### src/rtl/mem_stage_ctrl.sv
// MEM-stage sequencer: one req/ack data-memory transaction per load/store, pipeline frozen meanwhile.
// Optional watchdog enabled by defining MEM_CTRL_TIMEOUT_EN.
module mem_stage_ctrl #(
   parameter int TIMEOUT_W = 8
) (
   input  logic        clk_i,
   input  logic        rst_i,
   input  logic        mem_read_i,
   input  logic        mem_write_i,
   input  logic [31:0] addr_i,
   input  logic [31:0] wdata_i,
   output logic        stall_o,
   output logic [31:0] rdata_o,
   output logic        done_o,
   output logic        err_o,
   output logic        dmem_req_o,
   output logic        dmem_we_o,
   output logic [31:0] dmem_addr_o,
   output logic [31:0] dmem_wdata_o,
   input  logic        dmem_ack_i,
   input  logic [31:0] dmem_rdata_i
);

   typedef enum logic [1:0] {IDLE, WAIT, DONE} state_t;

   state_t state_q, state_d;
   logic   op;
   logic   timeout;

   assign op = mem_read_i | mem_write_i;

   if (TIMEOUT_W < 1) begin : g_bad_timeout_w
      $error("mem_stage_ctrl: TIMEOUT_W must be at least 1");
   end

`ifdef MEM_CTRL_TIMEOUT_EN
   // Timeout fires on the wait cycle that would bring the counter to all-ones.
   localparam logic [TIMEOUT_W-1:0] TO_LAST = TIMEOUT_W'((2 ** TIMEOUT_W) - 2);

   logic [TIMEOUT_W-1:0] wd_cnt_q;
   logic                 err_q;

   assign timeout = (state_q == WAIT) && !dmem_ack_i && (wd_cnt_q == TO_LAST);
   assign err_o   = err_q;

   always_ff @(posedge clk_i) begin
      if (!rst_i) begin
         wd_cnt_q <= '0;
         err_q    <= 1'b0;
      end else begin
         if (state_q == IDLE && op)
            wd_cnt_q <= '0;
         else if (state_q == WAIT && !dmem_ack_i)
            wd_cnt_q <= wd_cnt_q + 1'b1;
         if (timeout)
            err_q <= 1'b1;
      end
   end
`else
   assign timeout = 1'b0;
   assign err_o   = 1'b0;
`endif

   always_ff @(posedge clk_i) begin
      if (!rst_i)
         state_q <= IDLE;
      else
         state_q <= state_d;
   end

   always_comb begin
      state_d = state_q;
      stall_o = 1'b0;
      done_o  = 1'b0;
      case (state_q)
         IDLE: begin
            stall_o = op;
            if (op)
               state_d = WAIT;
         end
         WAIT: begin
            stall_o = 1'b1;
            if (dmem_ack_i || timeout)
               state_d = DONE;
         end
         DONE: begin
            done_o  = 1'b1;
            state_d = IDLE;
         end
         default: state_d = IDLE;
      endcase
   end

   // Request registers and load-data capture; a read+write combination is issued as a write.
   always_ff @(posedge clk_i) begin
      if (!rst_i) begin
         dmem_req_o   <= 1'b0;
         dmem_we_o    <= 1'b0;
         dmem_addr_o  <= '0;
         dmem_wdata_o <= '0;
         rdata_o      <= '0;
      end else begin
         case (state_q)
            IDLE: begin
               if (op) begin
                  dmem_req_o   <= 1'b1;
                  dmem_we_o    <= mem_write_i;
                  dmem_addr_o  <= addr_i;
                  dmem_wdata_o <= wdata_i;
               end
            end
            WAIT: begin
               if (dmem_ack_i) begin
                  dmem_req_o <= 1'b0;
                  if (!dmem_we_o)
                     rdata_o <= dmem_rdata_i;
               end else if (timeout) begin
                  dmem_req_o <= 1'b0;
               end
            end
            default: ;
         endcase
      end
   end

endmodule

### config.mk
export PLATFORM = asap7
export DESIGN_NAME = mem_stage_ctrl
export DESIGN_NICKNAME = d
export VERILOG_FILES = /design/src/rtl/mem_stage_ctrl.sv
export SDC_FILE = /design/constraint.sdc
export NUM_CORES = 1
export LEC_CHECK = 0
export BUFFER_PORTS_ARGS = -buffer_cell BUFx2_ASAP7_75t_R
export CAP_MARGIN = 25
export CORE_ASPECT_RATIO = 0.9
export CORE_UTILIZATION = 50
export CORNER = BC
export CTS_CLUSTER_DIAMETER = 15
export DETAILED_ROUTE_END_ITERATION = 8
export MAX_ROUTING_LAYER = M5
export PLACE_DENSITY = 0.92
export SYNTH_ARGS = -nofsm -noshare
export SYNTH_HDL_FRONTEND = slang
export SYNTH_SLANG_ARGS = --single-unit
### constraint.sdc
# times in ps, capacitances in fF
create_clock -name clk_i -period 258 [get_ports clk_i]
set_input_delay 38.7 -clock clk_i [delete_from_list [all_inputs] [get_ports clk_i]]
set_output_delay 38.7 -clock clk_i [all_outputs]
set_load 2 [all_outputs]
* After elaboration in Yosys (flattened, before gate mapping)
Cells that the tools add are included.
** Operators by class
- Reduce and logical (&&, ||, !) cells :: 6
- Eq/ne operators :: 4
- Multiplexer cells :: 8
- Bitwise operators :: 2
** Operator list (number)
- $reduce_and 3->1 :: 2
- $mux 2 :: 2
- $ne 2x2->1 const B :: 2
- $pmux 1 s2 :: 2
- $pmux 2 s2 :: 1
- $reduce_and 2->1 :: 2
- $mux 1 :: 3
- $eq 2x1->1 const B :: 1
- $eq 2x2->1 const B :: 1
- $logic_not 2->1 :: 1
- $reduce_bool 2->1 :: 1
- $not 1->1 :: 1
- $or 1x1->1 :: 1
** Storage, ports and cells
- Flip-flop bits (word level) :: 100
- Word-level logic and storage cells :: 26
- Input bits :: 101
- Output and inout port bits :: 101

* Depth between registers and ports, before layout
Gate-level depths: netlist of run 1.
- Word-level depth :: 3
- Mapped depth :: 6
- Gate-level depth less buffers :: 3

* Worst setup path after synthesis of run 1
Ideal clock, no wire load.
- Kind :: reg-to-reg
- From :: reg state_q[1]
- To :: reg dmem_addr_o[10]
- Arrival :: 159.8 ps
- Path buffers :: 2
- Setup slack :: 88.1 ps
- Required time :: 247.9 ps
- Stages on the path, launching flop included :: 6
- Cell sequence :: DFFHQNx1 > OA211x2 > BUFx6f > BUFx6f > OR2x2 > OA211x2
** Between the ends
- Word-level cells in the longest chain between the ends :: 2
** RTL lines
- from (decl) :: line 26 : state_t state_q, state_d;
- from (signal assigned) :: line 68 : state_q <= state_d;
- $logic_not 2->1 :: line 103 : case (state_q)
- $reduce_and 2->1 (no source line)
- to (signal assigned) :: line 108 : dmem_addr_o <= addr_i;
- to (decl) :: line 18 : output logic [31:0] dmem_addr_o,
Every way passes these cells.
A chain may end at the register's enable or synchronous reset.

* Worst setup path after layout of run 1
- From :: reg state_q[1]
- To :: out done_o
** Between the ends
- Word-level cells in the longest chain between the ends :: 2
** RTL lines
- $eq 2x2->1 :: line 75 : case (state_q)
- $mux 1 :: line 75
- to (decl) :: line 14 : output logic done_o,
Every way passes these cells.

==> results of run 1 <==
[power by group]
| part | internal, µW | leakage, µW | total, µW | switching (µW) |
|---|---|---|---|---|
| combinational | 201 | 0.0296 | 371 | 170 |
| sequential | 662 | 0.0161 | 679 | 17.6 |
| clock | 208 | 0.00182 | 399 | 191 |
[cell families after synthesis]
logic type / Yosys count / share of synthesized area [%]
and+or+nand+nor: 108 / 17.1
AOI/OAI and AO/OA: 101 / 20.1
buffers and inverters: 140 / 13.0
other: 1 / 0.0746
DFF: 100 / 49.8
[path summary, 6_finish.rpt]
check | endpoint | slack [ps] | cells past startpoint
max | done_o | 18 | 4
min | state_q[1] | 4 | 2
max reg2reg | dmem_addr_o[31] | 53 | 4
min reg2reg | rdata_o[10] | 48 | 3
[routing by layer]
metal	up-vias	GRT usage [%]	wire length [µm]	share of wire [%]
M4	106	6.87	226	16
M3	412	17.8	575	41
M2	2393	22.5	490	35
M6	0	-	0	0
M5	0	4.89	100	7.2
M7	-	-	0	0
M1	1839	-	-	-
[cell type report]
cell class	instances	share of cell area (%)
clock buffers	15	2.78
clock inverters	1	0.0971
inverters	101	5.88
multi-input cells	209	29.0
flip-flops and latches	100	38.8
well taps	74	2.87
tie cells	1	0.0583
repair buffers	207	20.5
[cell usage after synthesis]
cell type / count
BUFx6f: 5
OR4x1: 32
OR3x1: 1
INVx1: 101
TIELOx1: 1
OR2x2: 66
DFFHQNx1: 100
BUFx2: 34
AND2x2: 2
AND4x1: 2
OAI21x1: 1
NAND3x1: 1
AO22x1: 1
OA211x2: 97
NAND2x1: 3
OA21x2: 2
AND3x1: 1
[critical path, cell delays in order, from the launching register on]
cell	delay [ps]
DFFHQNx1	56
INVx1	10
BUFx3	27
AND2x2	29
BUFx2	15
[stage by stage]
stage	worst slack [ps]	hold WS (ps)
detailed placement	63.7	48.7
global placement	66.5	48.0
global route	14.3	1.14
finish	17.5	4.14
floorplan	88.1	39.4
CTS	24.6	2.19
[registers in the layout, summed over array words and instances (netlist names)]
| signal | cells |
|---|---|
| dmem_addr_o | 32 |
| dmem_req_o | 1 |
| dmem_wdata_o | 32 |
| dmem_we_o | 1 |
| rdata_o | 32 |
| state_q | 2 |
==> results.md, run 1 <==
* Crit. End Element: output port
* RSZ-0062 raised after global routing: false
* Max transition margin at 48.3%
* Synth-to-Final Area Change at 28.1%
* Synthesized net count at 551
* Leakage at 0.0475 µW
* Final setup violation count at 0
* Crit path launch: state_q[1]
* Seq. cell area at 29.2 µm²
* I/O Pins at 202
* CP Launch Type: flip-flop
* F_max at 4160 MHz
* Synth Warn # at 1
* Worst r2r src: state_q[1]
* Sequential fraction of the synthesis area at 49.8%
* Row cnt at 37
* Hold Crit Class: in -> reg
* Vias in the first global route at 4,616
* Clock Skews at 2.38 ps
* Worst IR drop on VDD at 5.49 mV
* Total power draw at 1450 µW
* Yosys cell types at 17
* Nets at 730
* Fin cells at 708
* Min-delay src: dmem_ack_i
* Starting Density at 51.7%
* Cell Pwr Density at 19,300 mW/mm²
* Htree depth at 3
* Final Util at 66.3%
* Final GP Congestion at 0.637
* Hold_buf cts at 0
* Routed WL at 1.39 mm
* Multi-input logic area at 21.8 µm²
* WP data required at 219 ps
* Post-DP Area at 72.9 µm²
* TritonRoute pass-1 iters at 4
* CTS resizes at 0
* Ranking of synthesized cells by area: DFFHQNx1 50%, OA211x2 19%, OR2x2 9.9%, INVx1 7.5%, OR4x1 5.6%
* CP arrival at 202 ps
* Max cap viols at 0
* WL/cell at 1.97 µm
* Core area at 113 µm²
* Worst-path clk slew at 20 ps
* Share of layout cells above drive strength 1 at 61.5%
* 1st-iter DRT viols at 145
* Worst-margin pin slew at 166 ps
* Die area at 165 µm²
* Post-CTS setup buffer count at 0
* Num CTS Buffers at 9
* CP Max Fanout at 34
* Synth Area per Inst at 0.130 µm²
* Final Critical Period at 240 ps
* DR DRC count at 0
* Most frequent cells in the layout: 200 x BUFx2, 101 x INVx1, 100 x DFFHQNx1
* DP Cell Count at 692
* First-pass GRT wire length at 2.18 mm
* DRT antenna net count at 0
* Synthesized flop and latch total at 100
* Final instance area at 75.1 µm²
* CTS tree: done
* TritonCTS Sinks at 100
* # fillers at 543
* Die height at 12.3 µm
* Synth Cell Area at 58.6 µm²
* Fin Setup TNS at 0 ps
* Via total after detailed routing at 4,750
* Run status: complete, no violations
* Final Hold Violating Endpoints at 0
* CTS root buf: BUFx4
* Max Slew Vio Count at 0
* Via density at 6.71
* Clk buf depth at 2
* Gr usage total at 13.6%
* Synth area leader: DFFHQNx1
* Leading cell type in the layout, fill and taps excluded: BUFx2
* Total grt overflow at 0
* # port buffers at 200
* Critical path class: reg -> out
* Final worst-path cycle share at 93.2%
* Chip width at 13.4 µm
* DP HPWL at 1.03 mm
* Area share of the largest cell type after synthesis at 49.8%
* Syn Inst Count at 450
* Largest net degree at the start of global routing at 66
* Antenna fix cells at 0
* Later-pin clock latency in the skew report at 49 ps
No activity file was read; power rests on OpenSTA's default activity.
==> inputs of run 2 (changes only) <==
Settings changed: GPL_TIMING_DRIVEN set to 0.
==> run 2 against run 1 <==
Clock skew rose by 0.64 ps. Clock power rose by 2%. Combinational power increased by 5%. Critical path type unchanged.
==> results.md, run 2 (synthesized netlist as in run 1, its figures left out) <==
* Final Hold Violating Endpoints at 0 (unchanged)
* Final Critical Period at 236 ps (was 240 ps)
* CP arrival at 198 ps (was 202 ps)
* Nets at 762 (was 730)
* Final setup violation count at 0 (unchanged)
* Run status: complete, no violations (unchanged)
* Worst IR drop on VDD at 5.29 mV (was 5.49 mV)
* Final GP Congestion at 0.653 (was 0.637)
* Leading cell type in the layout, fill and taps excluded: BUFx2 (unchanged)
* Multi-input logic area at 21.8 µm² (unchanged)
* Die height at 12.3 µm (unchanged)
* Cell Pwr Density at 19,000 mW/mm² (was 19,300 mW/mm²)
* CTS root buf: BUFx4 (unchanged)
* Worst-path clk slew at 21 ps (was 20 ps)
* Htree depth at 3 (unchanged)
* Via density at 6.50 (was 6.71)
* Critical path class: reg -> out (unchanged)
* 1st-iter DRT viols at 96 (was 145)
* Most frequent cells in the layout: 235 x BUFx2, 101 x INVx1, 100 x DFFHQNx1 (was 200 x BUFx2, 101 x INVx1, 100 x DFFHQNx1)
* # port buffers at 199 (was 200)
* Core area at 113 µm² (unchanged)
* DP HPWL at 1.15 mm (was 1.03 mm)
* Num CTS Buffers at 9 (unchanged)
* TritonRoute pass-1 iters at 3 (was 4)
* Row cnt at 37 (unchanged)
* Largest net degree at the start of global routing at 16 (was 66)
* Max transition margin at 86.8% (was 48.3%)
* Seq. cell area at 29.2 µm² (unchanged)
* Synth-to-Final Area Change at 32.3% (was 28.1%)
* First-pass GRT wire length at 2.25 mm (was 2.18 mm)
* DP Cell Count at 723 (was 692)
* Via total after detailed routing at 4,810 (was 4,750)
* Max Slew Vio Count at 0 (unchanged)
* Share of layout cells above drive strength 1 at 63.4% (was 61.5%)
* TritonCTS Sinks at 100 (unchanged)
* Later-pin clock latency in the skew report at 49 ps (about the same)
* Leakage at 0.0492 µW (was 0.0475 µW)
* Die area at 165 µm² (unchanged)
* Fin cells at 740 (was 708)
* Vias in the first global route at 4,735 (was 4,616)
* # fillers at 585 (was 543)
* Worst-margin pin slew at 42.4 ps (was 166 ps)
* Top flop regs: dmem_addr_o x32, dmem_wdata_o x32, rdata_o x32 (unchanged)
* Fin Setup TNS at 0 ps (unchanged)
* Routed WL at 1.45 mm (was 1.39 mm)
* RSZ-0062 raised after global routing: false (unchanged)
* Clk buf depth at 2 (unchanged)
* F_max at 4230 MHz (was 4160 MHz)
* CTS resizes at 0 (unchanged)
* I/O Pins at 202 (unchanged)
* WL/cell at 1.96 µm (was 1.97 µm)
* CTS tree: done (unchanged)
* Chip width at 13.4 µm (unchanged)
* DRT antenna net count at 0 (unchanged)
* CP Max Fanout at 10 (was 34)
* R2R Setup Slk at 79 ps (was 53 ps)
* CP Launch Type: flip-flop (unchanged)
* Max cap viols at 0 (unchanged)
* Antenna fix cells at 0 (unchanged)
* DR DRC count at 0 (unchanged)
* Final worst-path cycle share at 91.7% (was 93.2%)
* Starting Density at 51.7% (unchanged)
* WP data required at 219 ps (about the same)
* Gr usage total at 13.9% (was 13.6%)
* Total grt overflow at 0 (unchanged)
* Hold Crit Class: in -> reg (unchanged)
* Crit. End Element: output port (unchanged)
* Clock Skews at 3.01 ps (was 2.38 ps)
-- run 2: cell count changes in the layout (fill, tap and decap cells not counted) --
cell | before | now
BUFx2 | 200 | 235
BUFx3 | 4 | 0
BUFx6f | 3 | 5
BUFx24 | 0 | 1
BUFx12 | 4 | 2
-- run 2: cell type report --
cell class / instances / share of cell area [%]
clock buffer: 15 / 2.74
buffer: 39 / 4.14
tie: 1 / 0.0564
multi-input combinational: 209 / 28.1
sequential: 100 / 37.6
inverter: 101 / 5.70
tap: 74 / 2.78
clock inverter: 1 / 0.0940
timing repair buffer: 200 / 18.8
-- run 2: through the flow --
stage / total power (µW) / utilization [%] / setup slack (ps) / cell area (µm²) / hold slack (ps)
2_1_floorplan: 966 / - / 88.1 / 58.6 / 39.4
3_3_place_gp: 1080 / 66.4 / 75.5 / 75.3 / 47.8
3_5_place_dp: 1090 / 66.4 / 75.0 / 75.3 / 47.7
4_1_cts: 1480 / 68.4 / 22.0 / 77.5 / 1.12
5_1_grt: 1510 / 68.5 / 12.6 / 77.6 / 4.17
6_report: 1470 / 68.5 / 21.5 / 77.6 / 7.11
-- run 2: layer usage --
metal	wire (µm)	global-route usage (%)	part of all wire [%]
M7	0	-	0
M2	521	22.4	36
M6	0	-	0
M5	92	4.17	6.3
M4	237	7.91	16
M3	602	18.7	41
-- run 2: critical path, stage by stage (launching register included) --
cell      delay [ps]
DFFHQNx1          55
INVx1             26
BUFx2             30
AND2x2            20
BUFx2             15
-- run 2: report_power, final --
part,leakage (µW),switching (µW),internal (µW)
clock,0.00186,193,212
combinational,0.0312,175,214
sequential,0.0161,17.3,661
-- run 2: timing repair --
item,4_1_cts,5_1_grt
hold buffers,0,1
setup buffers,0,0
hold endpoints to repair,0,1
-- run 2: final timing paths --
check	startpoint	end	cells after the start
max	state_q[1]	done_o	4
min	addr_i[3]	dmem_addr_o[3]	2
max reg2reg	state_q[1]	dmem_addr_o[10]	5
min reg2reg	rdata_o[10]	rdata_o[10]	3
==> inputs of run 3 (changes only) <==
Settings changed: ABC_AREA set to 1, PLACE_DENSITY 0.92 to 0.9.
==> run 3 against run 2 <==
Hold slack lost 4.1 ps. Power down 7.8%. Critical path depth is 2 higher. Area after synthesis rose by 15%. Sequential cell count unchanged. Fmax rose by 1.3%. Via count rose by 4.0%. Combinational power decreased by 11%. Cell area is 11% higher. Sequential share of layout area decreased by 3.9 points. Final cell count grew 13%. Largest power group unchanged.
==> results.md, run 3 <==
* Final GP Congestion at 0.650 (was 0.653)
* F_max at 4280 MHz (was 4230 MHz)
* Htree depth at 3 (unchanged)
* Routed WL at 1.46 mm (was 1.45 mm)
* DR DRC count at 0 (unchanged)
* Synth-to-Final Area Change at 27.9% (was 32.3%)
* WP data required at 219 ps (about the same)
* Final worst-path cycle share at 90.5% (was 91.7%)
* Worst-path clk slew at 21 ps (about the same)
* Final Util at 65.6% (was 68.5%)
* Ranking of synthesized cells by area: DFFHQNx1 43%, NAND2x1 21%, AOI21x1 17%, INVx1 6.4%, OAI21x1 5.5% (was DFFHQNx1 50%, OA211x2 19%, OR2x2 9.9%, INVx1 7.5%, OR4x1 5.6%)
* Syn Inst Count at 541 (was 450)
* Top flop regs: dmem_addr_o x32, dmem_wdata_o x32, rdata_o x32 (unchanged)
* TritonRoute pass-1 iters at 3 (unchanged)
* Worst path bufs/invs at 3 (unchanged)
* Detail Route M4 WL at 190 µm (was 237 µm)
* Max Slew Vio Count at 0 (unchanged)
* M2 WL at 564 µm (was 521 µm)
* Yosys cell types at 18 (was 17)
* Gr usage total at 12.9% (was 13.9%)
* Post-DP Area at 84.5 µm² (was 75.3 µm²)
* CTS resizes at 0 (unchanged)
* Fin Setup TNS at 0 ps (unchanged)
* CP Launch Type: flip-flop (unchanged)
* Num CTS Buffers at 9 (unchanged)
* DRT antenna net count at 0 (unchanged)
* Synth area leader: DFFHQNx1 (unchanged)
* DP HPWL at 1.19 mm (was 1.15 mm)
* Max incr delay on CP at 38 ps (was 55 ps)
* Core area at 132 µm² (was 113 µm²)
* Crit. End Element: output port (unchanged)
* WL/cell at 1.75 µm (was 1.96 µm)
* Synth Cell Area at 67.6 µm² (was 58.6 µm²)
* Share of layout cells above drive strength 1 at 34.3% (was 63.4%)
* Area share of the largest cell type after synthesis at 43.1% (was 49.8%)
* Share of synthesized flip-flops with an asynchronous set or reset at 0% (unchanged)
* Critical-path cell list: BUFx4f -> NAND2x2 -> NOR2x2 -> BUFx6f -> AO21x1 -> BUFx2 (was INVx1 -> BUFx2 -> AND2x2 -> BUFx2)
* Die area at 186 µm² (was 165 µm²)
* Final Hold Violating Endpoints at 0 (unchanged)
* Synthesized net count at 642 (was 551)
* First-pass GRT wire length at 2.35 mm (was 2.25 mm)
* I/O Pins at 202 (unchanged)
* Clock Skews at 3.38 ps (was 3.01 ps)
* Final instance area at 86.4 µm² (was 77.6 µm²)
* M3 wire len at 617 µm (was 602 µm)
* Top_reg_cell synth: DFFHQNx1 (unchanged)
* Synthesized flop and latch total at 100 (unchanged)
* Clk buf depth at 2 (unchanged)
* Leading cell type in the layout, fill and taps excluded: BUFx2 (unchanged)
* Largest net degree at the start of global routing at 16 (unchanged)
* Synth Area per Inst at 0.125 µm² (was 0.130 µm²)
* Final setup violation count at 0 (unchanged)
* Final Critical Period at 234 ps (was 236 ps)
* Most frequent cells in the layout: 224 x BUFx2, 161 x NAND2x1, 100 x DFFHQNx1 (was 235 x BUFx2, 101 x INVx1, 100 x DFFHQNx1)
* Max cap viols at 0 (unchanged)
* Via total after detailed routing at 5,004 (was 4,810)
* Cell Pwr Density at 15,700 mW/mm² (was 19,000 mW/mm²)
* CP Max Fanout at 19 (was 10)
* Row cnt at 40 (was 37)
* Run status: complete, no violations (unchanged)
* Antenna fix cells at 0 (unchanged)
* Worst-margin pin slew at 53.7 ps (was 42.4 ps)
* # port buffers at 200 (was 199)
* Worst IR drop on VDD at 4.91 mV (was 5.29 mV)
* CP max-delay cell: DFFHQNx1 (unchanged)
* Synth Warn # at 1 (unchanged)
* Count leader, synth: NAND2x1 (was INVx1)
* Critical path class: reg -> out (unchanged)
* Total grt overflow at 0 (unchanged)
* CTS tree: done (unchanged)
* Die height at 13.0 µm (was 12.3 µm)
* Delay-heaviest family, CP: buffers and inverters (unchanged)
* Via density at 5.98 (was 6.50)
* RSZ-0062 raised after global routing: false (unchanged)
* CP arrival at 195 ps (was 198 ps)
* Sequential fraction of the synthesis area at 43.1% (was 49.8%)
* Hold Crit Class: in -> reg (unchanged)
* TritonCTS Sinks at 100 (unchanged)
* Max transition margin at 83.2% (was 86.8%)
* Vias in the first global route at 5,014 (was 4,735)
* CTS root buf: BUFx4 (unchanged)
* Nets at 855 (was 762)
* Later-pin clock latency in the skew report at 49 ps (about the same)
* DP Worst Slack at 58.0 ps (was 75.0 ps)
* 1st-iter DRT viols at 98 (was 96)
* Starting Density at 51.3% (was 51.7%)
* Most common library cells after synthesis: 161 x NAND2x1, 100 x DFFHQNx1, 99 x INVx1 (was 101 x INVx1, 100 x DFFHQNx1, 97 x OA211x2)
* Final WS setup at 24.5 ps (was 21.5 ps)
* Leakage at 0.0518 µW (was 0.0492 µW)
* Chip width at 14.3 µm (was 13.4 µm)
[run 3: cell types whose count changed in the layout (fill, tap and decap cells not counted), moves of 3 or more]
cell / delta
OR2x2: -66
BUFx2: -11
INVx2: +3
OA211x2: -97
OR4x1: -32
NOR2x1: +4
NAND2x1: +158
AOI21x1: +97
OAI21x1: +31
BUFx3: +5
[run 3: metal layers]
metal | track usage [%] | part of all wire, %
M3 | 17.7 | 42
M7 | - | 0
M5 | 3.44 | 6.2
M2 | 21.5 | 39
M6 | - | 0
M4 | 6.07 | 13
[run 3: what timing repair did]
action | CTS | global route
hold buffers | 1 | 2
setup buffers | 0 | 0
endpoints found under the hold margin | 1 | 2
endpoints found under the setup margin | 0 | 1
[run 3: final cells by class]
class | count | area, µm²
buffer | 34 | 3.11
clock buffer | 11 | 1.59
clock inverter | 3 | 0.219
fill | 715 | 45.4
inverter | 102 | 4.51
multi-input combinational | 303 | 30.7
sequential | 100 | 29.2
tap | 80 | 2.33
tie | 1 | 0.0437
timing repair buffer | 203 | 14.8
[run 3: cell families (layout without fill, tap and decap cells)]
| family | count (synthesis) | in the layout | share of synthesized area, % |
|---|---|---|---|
| flops | 100 | 100 | 43.1 |
| other cells | 1 | 1 | 0.0647 |
| compound gates | 132 | 132 | 22.7 |
| simple gates | 171 | 171 | 22.7 |
| buf+inv | 137 | 353 | 11.4 |
[run 3: path summary, 6_finish.rpt]
check | end | from | slack [ps] | depth (start not counted)
worst max register to register | dmem_addr_o[15] | state_q[1] | 87 | 7
worst max-delay path | stall_o | state_q[1] | 24 | 6
worst min-delay path | rdata_o[21] | dmem_rdata_i[21] | 3 | 3
worst min register to register | rdata_o[1] | rdata_o[1] | 44 | 3
[run 3: report_power, final]
part / internal, µW / switching (µW)
Clock: 167 / 195
Sequential: 637 / 12.3
Combinational: 134 / 215
[run 3: through the flow]
step / hold WS, ps / cells / power, µW
2_1_floorplan: 38.9 / 541 / 914
3_3_place_gp: 43.3 / 821 / 1020
3_5_place_dp: 43.6 / 821 / 1020
4_1_cts: 1.64 / 836 / 1370
5_1_grt: 0.177 / 837 / 1400
6_report: 3.01 / 837 / 1360
[run 3: tightest hold or removal path, stage by stage]
cell and delay [ps]:
BUFx2 11, NAND2x1 9, AOI21x1 7
